## src/rtl/id_ex_stage.sv

```systemverilog
// ID/EX pipeline register with load-use hazard detection and operand
// forwarding. It captures the decoded instruction once per cycle and feeds
// the ALU with operands forwarded from the MEM and WB stages.
module id_ex_stage #(
  parameter int XLEN   = 32,
  parameter int RA_W   = 5,
  parameter int CTRL_W = 4
) (
  input  logic              clk,
  input  logic              rst,
  input  logic              id_valid,
  input  logic [RA_W-1:0]   id_rs1,
  input  logic [RA_W-1:0]   id_rs2,
  input  logic [RA_W-1:0]   id_rd,
  input  logic [XLEN-1:0]   id_rs1_data,
  input  logic [XLEN-1:0]   id_rs2_data,
  input  logic [XLEN-1:0]   id_imm,
  input  logic              id_use_imm,
  input  logic [CTRL_W-1:0] id_alu_ctrl,
  input  logic [XLEN-1:0]   id_pc,
  input  logic              id_reg_write,
  input  logic              id_mem_read,
  input  logic              id_mem_write,
  input  logic              id_is_branch,
  input  logic [RA_W-1:0]   exmem_rd,
  input  logic              exmem_reg_write,
  input  logic [XLEN-1:0]   exmem_result,
  input  logic [RA_W-1:0]   memwb_rd,
  input  logic              memwb_reg_write,
  input  logic [XLEN-1:0]   memwb_result,
  input  logic              stall,
  input  logic              flush,
  output logic              hazard_stall,
  output logic              ex_valid,
  output logic [XLEN-1:0]   ex_in1,
  output logic [XLEN-1:0]   ex_in2,
  output logic [XLEN-1:0]   ex_store_data,
  output logic [CTRL_W-1:0] ex_ctrl,
  output logic [XLEN-1:0]   ex_pc,
  output logic [RA_W-1:0]   ex_rd,
  output logic              ex_reg_write,
  output logic              ex_mem_read,
  output logic              ex_mem_write,
  output logic              ex_is_branch
);

  // EX-stage copies of the source addresses and operand data
  logic [RA_W-1:0] rs1_p1;
  logic [RA_W-1:0] rs2_p1;
  logic [XLEN-1:0] rs1_data_p1;
  logic [XLEN-1:0] rs2_data_p1;
  logic [XLEN-1:0] imm_p1;
  logic            use_imm_p1;

  logic [XLEN-1:0] cap_rs1;
  logic [XLEN-1:0] cap_rs2;
  logic [XLEN-1:0] fwd_rs1;
  logic [XLEN-1:0] fwd_rs2;
  logic            bubble;

  // Regfile write-then-read: a value retiring in WB this cycle is not yet
  // visible in the regfile read data, so take it straight from WB.
  function automatic logic [XLEN-1:0] wb_bypass(input logic [RA_W-1:0] rs,
                                                input logic [XLEN-1:0] rdata);
    if (memwb_reg_write && (memwb_rd != '0) && (memwb_rd == rs))
      return memwb_result;
    return rdata;
  endfunction

  // Youngest producer wins; x0 is hardwired zero and never forwarded.
  function automatic logic [XLEN-1:0] fwd_operand(input logic [RA_W-1:0] rs,
                                                  input logic [XLEN-1:0] cap);
    if (exmem_reg_write && (exmem_rd != '0) && (exmem_rd == rs))
      return exmem_result;
    if (memwb_reg_write && (memwb_rd != '0) && (memwb_rd == rs))
      return memwb_result;
    return cap;
  endfunction

  // Load-use detection: rs2 matters only when the ALU reads it or a store
  // needs it as data; rs1 is always consumed.
  always_comb begin
    hazard_stall = id_valid && ex_valid && ex_mem_read && (ex_rd != '0) &&
                   ((ex_rd == id_rs1) ||
                    ((ex_rd == id_rs2) && (!id_use_imm || id_mem_write)));
    bubble  = rst || flush || (!stall && (hazard_stall || !id_valid));
    cap_rs1 = wb_bypass(id_rs1, id_rs1_data);
    cap_rs2 = wb_bypass(id_rs2, id_rs2_data);
  end

  // ID -> EX register: reset/flush/hazard insert a bubble, stall holds
  always_ff @(posedge clk) begin
    if (bubble) begin
      ex_valid     <= 1'b0;
      ex_ctrl      <= '0;
      ex_pc        <= '0;
      ex_rd        <= '0;
      ex_reg_write <= 1'b0;
      ex_mem_read  <= 1'b0;
      ex_mem_write <= 1'b0;
      ex_is_branch <= 1'b0;
      rs1_p1       <= '0;
      rs2_p1       <= '0;
      rs1_data_p1  <= '0;
      rs2_data_p1  <= '0;
      imm_p1       <= '0;
      use_imm_p1   <= 1'b0;
    end else if (!stall) begin
      ex_valid     <= 1'b1;
      ex_ctrl      <= id_alu_ctrl;
      ex_pc        <= id_pc;
      ex_rd        <= id_rd;
      ex_reg_write <= id_reg_write;
      ex_mem_read  <= id_mem_read;
      ex_mem_write <= id_mem_write;
      ex_is_branch <= id_is_branch;
      rs1_p1       <= id_rs1;
      rs2_p1       <= id_rs2;
      rs1_data_p1  <= cap_rs1;
      rs2_data_p1  <= cap_rs2;
      imm_p1       <= id_imm;
      use_imm_p1   <= id_use_imm;
    end
  end

  // EX stage: zero-cycle forwarding onto the ALU operand buses
  always_comb begin
    fwd_rs1       = fwd_operand(rs1_p1, rs1_data_p1);
    fwd_rs2       = fwd_operand(rs2_p1, rs2_data_p1);
    ex_in1        = fwd_rs1;
    ex_in2        = use_imm_p1 ? imm_p1 : fwd_rs2;
    ex_store_data = fwd_rs2;
  end

endmodule

```

## config.mk

```make
export PLATFORM = ihp-sg13g2
export DESIGN_NAME = id_ex_stage
export DESIGN_NICKNAME = d
export VERILOG_FILES = /design/src/rtl/id_ex_stage.sv
export SDC_FILE = /design/constraint.sdc
export NUM_CORES = 1
export LEC_CHECK = 0
export CAP_MARGIN = 20
export CORE_MARGIN = 17
export CORE_UTILIZATION = 25
export DETAILED_ROUTE_END_ITERATION = 8
export DONT_BUFFER_PORTS = 1
export PLACE_DENSITY = 0.49
export SYNTH_ARGS = -nofsm -noshare
export SYNTH_HDL_FRONTEND = slang
export SYNTH_SLANG_ARGS = --single-unit
```

## constraint.sdc

```tcl
create_clock -name clk -period 1.55 [get_ports clk]
set_clock_uncertainty 0.05 [all_clocks]
set_input_delay 0.155 -clock clk [delete_from_list [all_inputs] [get_ports clk]]
set_output_delay 0.155 -clock clk [all_outputs]
set_load 0.01 [all_outputs]
```

# After elaboration in Yosys (flattened, before gate mapping)
# Cells that the tools add are included.
word_totals:
  register_bits: 153
  latchBits: 0
  ram_bits: 0
  rom_bits: 0
  out_inout_bits: 143
  wordCells: 68
  mem_count: 0
op_classes:
  add_sub_neg: 0
  mul: 0
  div_mod_pow: 0
  n_lt_le_gt_ge: 0
  n_eq_ne: 8
  shifts: 0
  n_mux: 21
  bitwise: 0
  n_reduce_logical: 25
ops:
  columns: ["op", "n"]
  rows:
  - ["$mux W32", 13]
  - ["$eq A5 B5 Y1", 8]
  - ["$reduce_bool A5 Y1", 3]
  - ["$logic_and A1 B1 Y1", 14]
  - ["$mux W1", 8]
  - ["$logic_or A1 B1 Y1", 5]
  - ["$logic_not A1 Y1", 3]

# Logic depth before layout (Yosys ltp)
# Gate-level depths: netlist of the first run.
depth:
  word_depth: 8
  ltp_mapped: 9
  depth_no_buf: 6

# Least setup slack after synthesis of the first run
# OpenSTA, ideal clock, no wires.
synth_timing:
  path_kind: "register -> output"
  start: "register rs2_p1[1]"
  end: "output port ex_in2[10]"
  arrival_ps: 1240
  required_ps: 1345
  slack_ps: 105
  path_stages_with_launch: 7
  n_path_buf: 1
  cell_sequence: "dfrbpq_1 -> xnor2_1 -> nand3_1 -> nor4_2 -> buf_8 -> mux2_2 -> mux2_1"
synth_between:
  elab_chain_len: 7
  word_cells_on_any_way: 11
synth_rtl:
  columns: ["element", "line", "text"]
  rows:
  - ["start, declared", "49", "logic [RA_W-1:0] rs2_p1;"]
  - ["start signal, assigned", "118", "rs2_p1 <= id_rs2;"]
  - ["$eq A5 B5 Y1", "75", "if (memwb_reg_write && (memwb_rd != '0) && (memwb_rd == rs))"]
  - ["$logic_and A1 B1 Y1", "75", null]
  - ["$mux W1 (2 in series)", "75", null]
  - ["$mux W32", "77", "return cap;"]
  - ["$mux W32 *", "75", null]
  - ["via ex_store_data[10]", "37", "output logic [XLEN-1:0] ex_store_data,"]
  - ["$mux W32 *", "131", "ex_in2 = use_imm_p1 ? imm_p1 : fwd_rs2;"]
  - ["end, declared", "36", "output logic [XLEN-1:0] ex_in2,"]
# The timed path passes the listed nets; every way through them passes the cells marked *. The select of a mux whose other input is x is not followed.

# Worst setup path in the final report of the first run
layout_timing:
  start: "register rs2_p1[1]"
  end: "output port ex_in2[18]"
layout_between:
  elab_chain_len: 7
  word_cells_on_any_way: 11
layout_rtl:
  columns: ["element", "line"]
  rows:
  - ["$eq A5 B5 Y1", "75"]
  - ["$logic_and A1 B1 Y1", "75"]
  - ["$mux W1 (2 in series)", "75"]
  - ["$mux W32", "77"]
  - ["$mux W32 *", "75"]
  - ["$mux W32 *", "131"]
# Mark *: on every way between the ends. The rest lies on a longest branch, timed or not. The select of a mux whose other input is x is not followed.

==> impl_metrics.env, run 1 <==
export IMPL_status="finished with violations"
export IMPL_violations="hold timing, fanout limit, setup timing"
export IMPL_syn_to_final_growth_pct=48.7
export IMPL_switching_share=0.175
export IMPL_crit_required_ns=1.34
export IMPL_place_area_sq_um=19300
export IMPL_final_cell_mix="257 x dlygate4sd3_1, 175 x mux2_1, 153 x tiehi, 141 x dfrbpq_1, 96 x buf_1"
export IMPL_postRouteAntennaNets=0
export IMPL_worstRegToRegCells=11
export IMPL_wl_per_cell_um=37.0
export IMPL_avgSynthCellArea_sq_um=17.5
export IMPL_grt_pass1_vias=9594
export IMPL_route_metal4_wl_um=2200
export IMPL_whs_ns=-0.101
export IMPL_worst_slack_ns=-0.302
export IMPL_final_common_cell="dlygate4sd3_1"
export IMPL_grtUsageTotal=0.0818
export IMPL_setup_worst_path_end_class="output pin"
export IMPL_num_rows=69
export IMPL_num_vias=9592
export IMPL_gp_congestion=0.555
export IMPL_critPathMaxFanout=6
export IMPL_finalMaxSlewViolations=0
export IMPL_hold_viol=55
export IMPL_worst_setup_path_type="register to output pin"
export IMPL_p_comb_frac=0.103
export IMPL_tns_ns=-20.89
export IMPL_pwr_share_seq=0.492
export IMPL_relSlewSlack=0.883
export IMPL_drc=0
export IMPL_setup_violations_final=96
export IMPL_synth_area_sq_um=17700
export IMPL_max_freq_mhz=540
export IMPL_hpwl_um=41900
export IMPL_p_leak_nw=2920
export IMPL_internal_power_mw=9.27
export IMPL_crit_buf_inv=3
export IMPL_peakVddDrop_mv=4.97
export IMPL_grt_overflow_total=0
export IMPL_grt_max_degree=118
export IMPL_htree_levels=5
export IMPL_slowest_stage="dfrbpq_2"
export IMPL_cp_depth=9
export IMPL_die_area_sq_um=90000
export IMPL_pwr_share_clk=0.405
export IMPL_tap_cells=0
export IMPL_die_y_um=300
export IMPL_drv_max_cap_violation_count=0
export IMPL_critPathArrivalTime_ns=1.65
export IMPL_p_sw_mw=1.96
export IMPL_start_util=0.256
export IMPL_worst_pin_slew_ns=0.292
export IMPL_die_w_um=300
export IMPL_hold_class="input port to register"
export IMPL_cts_buffers_inserted=49
export IMPL_antennaDiodeCount=0
export IMPL_io_pins=376
export IMPL_synth_seq_cells=153
export IMPL_cts_root_buf="buf_8"
export IMPL_cts_tree="built"
export IMPL_pre_cts_ws_ns=-0.0856
export IMPL_drv_fanout=1
export IMPL_vias_per_cell=6.04
export IMPL_clk_pin_slew_ns=0.03
export IMPL_rsz0062_at_grt="true"
export IMPL_drive_gt1_frac=0.147
export IMPL_synth_cell_types=29
export IMPL_grt_antenna_before_repair=0
export IMPL_grt_pass1_wl_um=81600
export IMPL_finalCritPeriodShare=1.19
export IMPL_min_period_ns=1.85
export IMPL_coreArea_sq_um=69200
export IMPL_drt_pass1_iterations=5
export IMPL_max_stage_delay_ns=0.19
export IMPL_path_cells="xor2_1, nor4_2, nand3_1, buf_4, buf_8, buf_8, mux2_1, mux2_2, mux2_2"
export IMPL_drt_total_wl_um=58700
export IMPL_cts_sinks=153
export IMPL_yosysWarnings=1
export IMPL_holdPathStages=2
export IMPL_startpoint_type="register"
export IMPL_io_buffers=0
export IMPL_wl_metal2_um=31200
export IMPL_clk_latency_ns=0.38
export IMPL_synthCells=1009
export IMPL_yosysSeqAreaShare=0.424
export IMPL_wl_metal3_um=25200
export IMPL_p_per_area_nw_per_um2=427
export IMPL_cts_buffer_depth=3
export IMPL_final_cell_area_sq_um=26300
export IMPL_nNetsFinal=1815
export IMPL_drtIter0Drc=660
export IMPL_critPathTopFamily="multiplexers"
## power by group through the flow
stage / clock network, mW / logic (mW) / registers (mW)
5_1_grt: 4.85 / 1.25 / 5.52
4_1_cts: 4.64 / 1.12 / 5.52
3_3_place_gp: 0 / 0.623 / 5.57
2_1_floorplan: 0 / 0.550 / 5.54
6_report: 4.55 / 1.16 / 5.52
3_5_place_dp: 0 / 0.624 / 5.57
## worst register-to-register path: cells and delay by family (launching register included)
kind                   cells  stage delay, ns
DFF                        1            0.20
AOI/OAI and AO/OA          1            0.08
and+or+nand+nor            5            0.48
buffers and inverters      5            0.48
## cells by family after synthesis
family | after synthesis | synth area share
flip-flops | 153 | 0.424
AND/OR/NAND/NOR | 330 | 0.157
AO/OA/AOI/OAI | 158 | 0.0902
other | 1 | 0.000410
XOR/XNOR | 40 | 0.0328
buffers and inverters | 103 | 0.0630
multiplexers | 224 | 0.233
## flip-flops by register name (all words and copies together) (netlist names)
signal        cells
ex_valid          1
ex_pc            32
ex_rd             5
rs2_p1            5
ex_mem_write      1
ex_reg_write      1
ex_ctrl           4
rs1_data_p1      32
ex_mem_read       1
rs2_data_p1      32
use_imm_p1        1
ex_is_branch      1
imm_p1           32
rs1_p1            5
## stage by stage
stage / total power [mW] / std cells / utilization
5_1_grt: 11.6 / 1587 / 0.380
4_1_cts: 11.3 / 1558 / 0.374
3_5_place_dp: 6.19 / 1222 / 0.278
2_1_floorplan: 6.09 / 1161 / -
6_report: 11.2 / 1587 / 0.380
3_3_place_gp: 6.19 / 1222 / 0.278
## worst paths after layout
check                           slack [ns]                            to                    startpoint
worst min register to register        0.24  rs1_data_p1[10]$_SDFFE_PP0N_  rs1_data_p1[10]$_SDFFE_PP0N_
worst min-delay path                 -0.10  rs1_data_p1[24]$_SDFFE_PP0N_                         stall
worst max-delay path                 -0.30                    ex_in2[18]        rs2_p1[1]$_SDFFE_PP0N_
worst max register to register        0.11  rs1_data_p1[30]$_SDFFE_PP0N_         ex_rd[1]$_SDFFE_PP0N_
## layer usage
layer   part of all wire  global-route usage
Metal5                 0                   0
Metal3              0.43               0.128
Metal4             0.037             0.00199
Metal2              0.53               0.205
## synthesized netlist by cell type
| master | count | area (sq um) |
|---|---|---|
| buf_8 | 13 | 307 |
| nand2b_1 | 1 | 9.07 |
| nand3_1 | 69 | 626 |
| o21ai_1 | 65 | 590 |
| xnor2_1 | 14 | 203 |
| a21oi_1 | 3 | 27.2 |
| tiehi | 1 | 7.26 |
| mux2_2 | 32 | 639 |
| buf_2 | 15 | 136 |
| nor2b_1 | 87 | 789 |
| mux2_1 | 192 | 3480 |
| a21oi_2 | 1 | 14.5 |
| nand4_1 | 3 | 32.7 |
| xor2_1 | 26 | 377 |
| dfrbpq_1 | 153 | 7500 |
| nor4_1 | 2 | 21.8 |
| dlygate4sd2_1 | 1 | 14.5 |
| buf_1 | 64 | 464 |
| nor4_2 | 4 | 87.1 |
| nor3_1 | 3 | 27.2 |
| or2_1 | 1 | 9.07 |
| nor2_1 | 92 | 668 |
| buf_4 | 2 | 29.0 |
| a22oi_1 | 89 | 966 |
| or4_1 | 1 | 14.5 |
| buf_16 | 3 | 136 |
| inv_1 | 5 | 27.2 |
| nor3_2 | 1 | 16.3 |
| nand2_1 | 66 | 479 |
## layout make-up
type                            instances  area [sq um]
Sequential cell                       153          7520
Tie cell                              153          1110
Inverter                                5          27.2
Clock inverter                          7          38.1
Clock buffer                           49          1500
Timing Repair Buffer                  468          6990
Multi-Input combinational cell        752          9130
Fill cell                            4229         42900
## timing repair
item                                    CTS  global route
hold endpoints to repair                153             0
pin swaps                                17            13
endpoints found under the setup margin   97           169
hold buffers                            258             0
resized for setup                       101            47
setup buffers                            22             9
Note: power is estimated with default switching activity, not from simulation.
==> run 2, diff against run 1 <==
--- a/config.mk
+++ b/config.mk
@@ -10,6 +10,7 @@
 export CORE_UTILIZATION = 25
 export DETAILED_ROUTE_END_ITERATION = 8
 export DONT_BUFFER_PORTS = 1
+export GPL_TIMING_DRIVEN = 0
 export PLACE_DENSITY = 0.49
 export SYNTH_ARGS = -nofsm -noshare
 export SYNTH_HDL_FRONTEND = slang
==> impl_metrics.env, run 2 (synthesis gave the netlist of run 1 again) <==
export IMPL_wl_metal3_um=26800
export IMPL_pwr_share_clk=0.410
export IMPL_final_cells=1524
export IMPL_setup_worst_path_end_class="output pin"
export IMPL_num_vias=9479
export IMPL_drt_pass1_iterations=5
export IMPL_drv_max_cap_violation_count=0
export IMPL_peakVddDrop_mv=11.0
export IMPL_io_pins=376
export IMPL_clk_pin_slew_ns=0.03
export IMPL_path_cells="xor2_1, nor4_2, nand3_1, buf_8, buf_16, buf_16, mux2_1, mux2_2, mux2_2"
export IMPL_critPathArrivalTime_ns=1.79
export IMPL_finalCritPeriodShare=1.29
export IMPL_final_cell_mix="200 x dlygate4sd3_1, 185 x mux2_1, 153 x tiehi, 143 x dfrbpq_1, 120 x buf_1"
export IMPL_status="finished with violations"
export IMPL_cts_buffers_inserted=49
export IMPL_vias_per_cell=6.22
export IMPL_whs_ns=0.0560
export IMPL_hold_class="input port to register"
export IMPL_p_per_area_nw_per_um2=441
export IMPL_coreArea_sq_um=69200
export IMPL_wl_per_cell_um=41.0
export IMPL_nNetsFinal=1752
export IMPL_cts_sinks=153
export IMPL_wl_metal2_um=33000
export IMPL_r2r_start="ex_rd[3]$_SDFFE_PP0N_"
export IMPL_syn_to_final_growth_pct=44.0
export IMPL_internal_power_mw=9.17
export IMPL_grt_max_degree=17
export IMPL_p_comb_frac=0.099
export IMPL_worst_slack_ns=-0.443
export IMPL_worst_setup_path_type="register to output pin"
export IMPL_place_inst=1250
export IMPL_postRouteAntennaNets=0
export IMPL_critPathMaxFanout=8
export IMPL_die_area_sq_um=90000
export IMPL_drv_fanout=1
export IMPL_worst_pin_slew_ns=0.275
export IMPL_die_y_um=300
export IMPL_slowest_stage="dfrbpq_2"
export IMPL_drc=0
export IMPL_hold_viol=0
export IMPL_rsz0062_at_grt="true"
export IMPL_finalMaxSlewViolations=0
export IMPL_min_period_ns=1.99
export IMPL_startpoint_type="register"
export IMPL_hpwl_um=48600
export IMPL_io_buffers=0
export IMPL_drt_total_wl_um=62500
export IMPL_start_util=0.256
export IMPL_num_rows=69
export IMPL_pwr_share_seq=0.491
export IMPL_final_common_cell="dlygate4sd3_1"
export IMPL_grt_pass1_vias=9752
export IMPL_grt_antenna_before_repair=1
export IMPL_tap_cells=0
export IMPL_htree_levels=5
export IMPL_setup_violations_final=97
export IMPL_grt_pass1_wl_um=86900
export IMPL_min_from="stall"
export IMPL_antennaDiodeCount=0
export IMPL_drive_gt1_frac=0.138
export IMPL_gp_congestion=0.555
export IMPL_die_w_um=300
export IMPL_cts_root_buf="buf_8"
export IMPL_max_freq_mhz=502
export IMPL_grtUsageTotal=0.0890
export IMPL_relSlewSlack=0.890
export IMPL_switching_share=0.184
export IMPL_fin_util=0.368
export IMPL_cts_tree="built"
export IMPL_pre_cts_ws_ns=-0.739
export IMPL_startpoint="rs2_p1[3]$_SDFFE_PP0N_"
export IMPL_violations="fanout limit, setup timing"
export IMPL_grt_overflow_total=0
export IMPL_p_leak_nw=2940
export IMPL_crit_required_ns=1.34
export IMPL_route_metal4_wl_um=2580
export IMPL_p_sw_mw=2.06
export IMPL_clk_latency_ns=0.38
export IMPL_cts_buffer_depth=3
export IMPL_max_stage_delay_ns=0.20
export IMPL_drtIter0Drc=582
-- run 2: routing by layer --
metal	vias to the layer above	share of wire	track usage
Metal5	-	0.00056	0
Metal2	4585	0.53	0.223
Metal4	4	0.041	0.00284
Metal3	339	0.43	0.139
Metal1	4551	-	-
-- run 2: cell type report --
class,instances,area [sq um]
buffer,93,1250
clock buffer,49,1500
clock inverter,7,38.1
fill,4352,43700
inverter,5,27.2
multi-input combinational,752,9180
sequential,153,7510
tie,153,1110
timing repair buffer,312,4870
-- run 2: power by group through the flow --
stage	combinational, mW	sequential [mW]	clock, mW
3_5_place_dp	0.737	5.57	0
5_1_grt	1.21	5.52	4.88
3_3_place_gp	0.689	5.56	0
4_1_cts	1.10	5.52	4.66
2_1_floorplan	0.550	5.54	0
6_report	1.12	5.52	4.60
-- run 2: through the flow --
stage	setup TNS [ns]	power (mW)	area (sq um)
after global placement	-34.95	6.25	18800
final	-29.60	11.2	25500
after CTS	-37.65	11.3	25200
after global routing	-46.65	11.6	25500
after floorplan	0	6.09	18800
after detailed placement	-110.94	6.30	19400
-- run 2: worst paths after layout --
check                            endpoint  slack, ns  cells past startpoint
max                            ex_in2[10]      -0.44                      9
min                 ex_rd[3]$_SDFFE_PP0N_       0.06                      5
max reg2reg  rs2_data_p1[13]$_SDFFE_PP0N_       0.01                     12
min reg2reg  rs1_data_p1[31]$_SDFFE_PP0N_       0.24                      2
-- run 2: critical path: cells and delay by family (launching register included) --
kind	cells	cell delay [ns]
xor gates and xnor gates	1	0.11
DFF	1	0.20
muxes	3	0.51
buffers and inverters	3	0.31
and+or+nand+nor	2	0.28
-- run 2: what timing repair did --
| action | CTS | global route |
|---|---|---|
| setup buffers | 21 | 3 |
| pin swaps | 13 | 8 |
| endpoints found under the setup margin | 230 | 229 |
| hold buffers | 200 | 0 |
| endpoints found under the hold margin | 152 | 0 |
| gates cloned | 0 | 0 |
| gates resized for setup | 110 | 52 |
==> run 3, diff against run 2 <==
--- a/config.mk
+++ b/config.mk
@@ -8,10 +8,12 @@
 export CAP_MARGIN = 20
 export CORE_MARGIN = 17
 export CORE_UTILIZATION = 25
+export CTS_BUF_LIST = sg13g2_buf_16
 export DETAILED_ROUTE_END_ITERATION = 8
 export DONT_BUFFER_PORTS = 1
 export GPL_TIMING_DRIVEN = 0
 export PLACE_DENSITY = 0.49
+export REMOVE_ABC_BUFFERS = 1
 export SYNTH_ARGS = -nofsm -noshare
 export SYNTH_HDL_FRONTEND = slang
 export SYNTH_SLANG_ARGS = --single-unit
==> impl_metrics.env, run 3 (synthesis gave the netlist of run 1 again) <==
export IMPL_startpoint="rs2_p1[1]$_SDFFE_PP0N_"
export IMPL_hold_viol=25
export IMPL_final_common_cell="mux2_1"
export IMPL_drv_max_cap_violation_count=0
export IMPL_htree_levels=5
export IMPL_clk_pin_slew_ns=0.02
export IMPL_rrSetupSlack_ns=-0.09
export IMPL_worst_setup_path_type="register to output pin"
export IMPL_final_cell_mix="176 x mux2_1, 153 x tiehi, 144 x dlygate4sd3_1, 141 x dfrbpq_1, 90 x nor2_1"
export IMPL_hpwl_um=44000
export IMPL_coreArea_sq_um=69200
export IMPL_die_area_sq_um=90000
export IMPL_startpoint_type="register"
export IMPL_syn_to_final_growth_pct=43.7
export IMPL_grt_max_degree=223
export IMPL_worstRegToRegCells=13
export IMPL_cts_buffer_depth=3
export IMPL_fin_util=0.367
export IMPL_start_util=0.256
export IMPL_slowest_stage="dfrbpq_2"
export IMPL_path_cells="xor2_1, nor4_2, nand3_1, buf_2, buf_8, buf_16, mux2_1, mux2_2, mux2_2"
export IMPL_crit_required_ns=1.34
export IMPL_cts_sinks=153
export IMPL_critPathMaxFanout=4
export IMPL_num_vias=8587
export IMPL_drt_total_wl_um=59100
export IMPL_min_period_ns=1.88
export IMPL_status="finished with violations"
export IMPL_relSlewSlack=0.859
export IMPL_hold_class="input port to register"
export IMPL_antennaDiodeCount=0
export IMPL_clk_latency_ns=0.29
export IMPL_grt_antenna_before_repair=0
export IMPL_finalCritPeriodShare=1.21
export IMPL_drive_gt1_frac=0.165
export IMPL_n_fill_cell=4315
export IMPL_tap_cells=0
export IMPL_p_total_mw=12.8
export IMPL_max_freq_mhz=531
export IMPL_num_rows=69
export IMPL_io_buffers=0
export IMPL_holdPathStages=2
export IMPL_cts_root_buf="buf_16"
export IMPL_final_cell_area_sq_um=25400
export IMPL_finalMaxSlewViolations=0
export IMPL_vias_per_cell=6.10
export IMPL_p_leak_nw=2960
export IMPL_drtIter0Drc=406
export IMPL_crit_top_cell="mux2_2"
export IMPL_place_inst=1165
export IMPL_drc=0
export IMPL_io_pins=376
export IMPL_tns_ns=-20.07
export IMPL_cts_tree="built"
export IMPL_worst_pin_slew_ns=0.354
export IMPL_postRouteAntennaNets=0
export IMPL_gp_congestion=0.589
export IMPL_grt_overflow_total=0
export IMPL_r2r_end="ex_pc[18]$_SDFFE_PP0N_"
export IMPL_violations="hold timing, fanout limit, setup timing"
export IMPL_hold_path_end="rs1_data_p1[23]$_SDFFE_PP0N_"
export IMPL_cts_buffers_inserted=49
export IMPL_r2r_start="ex_rd[1]$_SDFFE_PP0N_"
export IMPL_max_stage_delay_ns=0.20
export IMPL_setup_violations_final=128
export IMPL_p_per_area_nw_per_um2=502
export IMPL_die_w_um=300
export IMPL_setup_worst_path_end_class="output pin"
export IMPL_drt_pass1_iterations=4
export IMPL_nNetsFinal=1636
export IMPL_peakVddDrop_mv=8.50
export IMPL_wl_per_cell_um=42.0
export IMPL_pre_cts_ws_ns=-0.923
export IMPL_final_cells=1408
export IMPL_rsz0062_at_grt="true"
export IMPL_min_from="stall"
export IMPL_die_y_um=300
export IMPL_critPathArrivalTime_ns=1.68
export IMPL_crit_buf_inv=3
export IMPL_critPathTopFamily="multiplexers"
export IMPL_worst_slack_ns=-0.332
export IMPL_place_area_sq_um=18500
export IMPL_grt_pass1_wl_um=81200
export IMPL_drv_fanout=1
export IMPL_grt_pass1_vias=9015
export IMPL_whs_ns=-0.0265
export IMPL_grtUsageTotal=0.0834
run 3: layout make-up:
class,instances,area (sq um),share of cell area
inverters,5,27.2,0.00107
repair buffers,289,5290,0.208
multi-input cells,752,9230,0.363
flip-flops and latches,153,7520,0.295
clock buffers,49,2220,0.0874
clock inverters,7,38.1,0.00150
tie cells,153,1110,0.0436
run 3: worst max path at each step:
| stage | end | cells after the start | slack [ns] |
|---|---|---|---|
| 2_1_floorplan | ex_valid$_SDFFE_PP0N_ | 3 | -2.18 |
| 6_report | ex_in2[21] | 9 | -0.33 |
| 3_5_place_dp | ex_pc[29]$_SDFFE_PP0N_ | 12 | -0.92 |
| 5_1_grt | ex_in2[28] | 9 | -0.44 |
| 4_1_cts | ex_in2[28] | 9 | -0.38 |
| 3_3_place_gp | ex_valid$_SDFFE_PP0N_ | 3 | -5.97 |
run 3: where the power goes:
group          total [mW]  internal [mW]  switching [mW]
clock                6.35           4.59            1.76
sequential           5.53           5.47          0.0514
combinational       0.893          0.512           0.381
total                12.8           10.6            2.19
run 3: per-layer routing:
layer | vias up | wire [um] | global-route usage | share of wire
Metal4 | 0 | 852 | 0.0000473 | 0.014
Metal3 | 135 | 28700 | 0.148 | 0.49
Metal2 | 4128 | 29500 | 0.189 | 0.50
Metal1 | 4324 | - | - | -
Metal5 | - | 0 | 0 | 0
run 3: timing repair:
action / CTS / global route
hold buffers: 144 / 0
endpoints found under the setup margin: 244 / 218
pin swaps: 13 / 36
setup buffers: 17 / 28
hold endpoints to repair: 123 / 0
resized for setup: 156 / 115
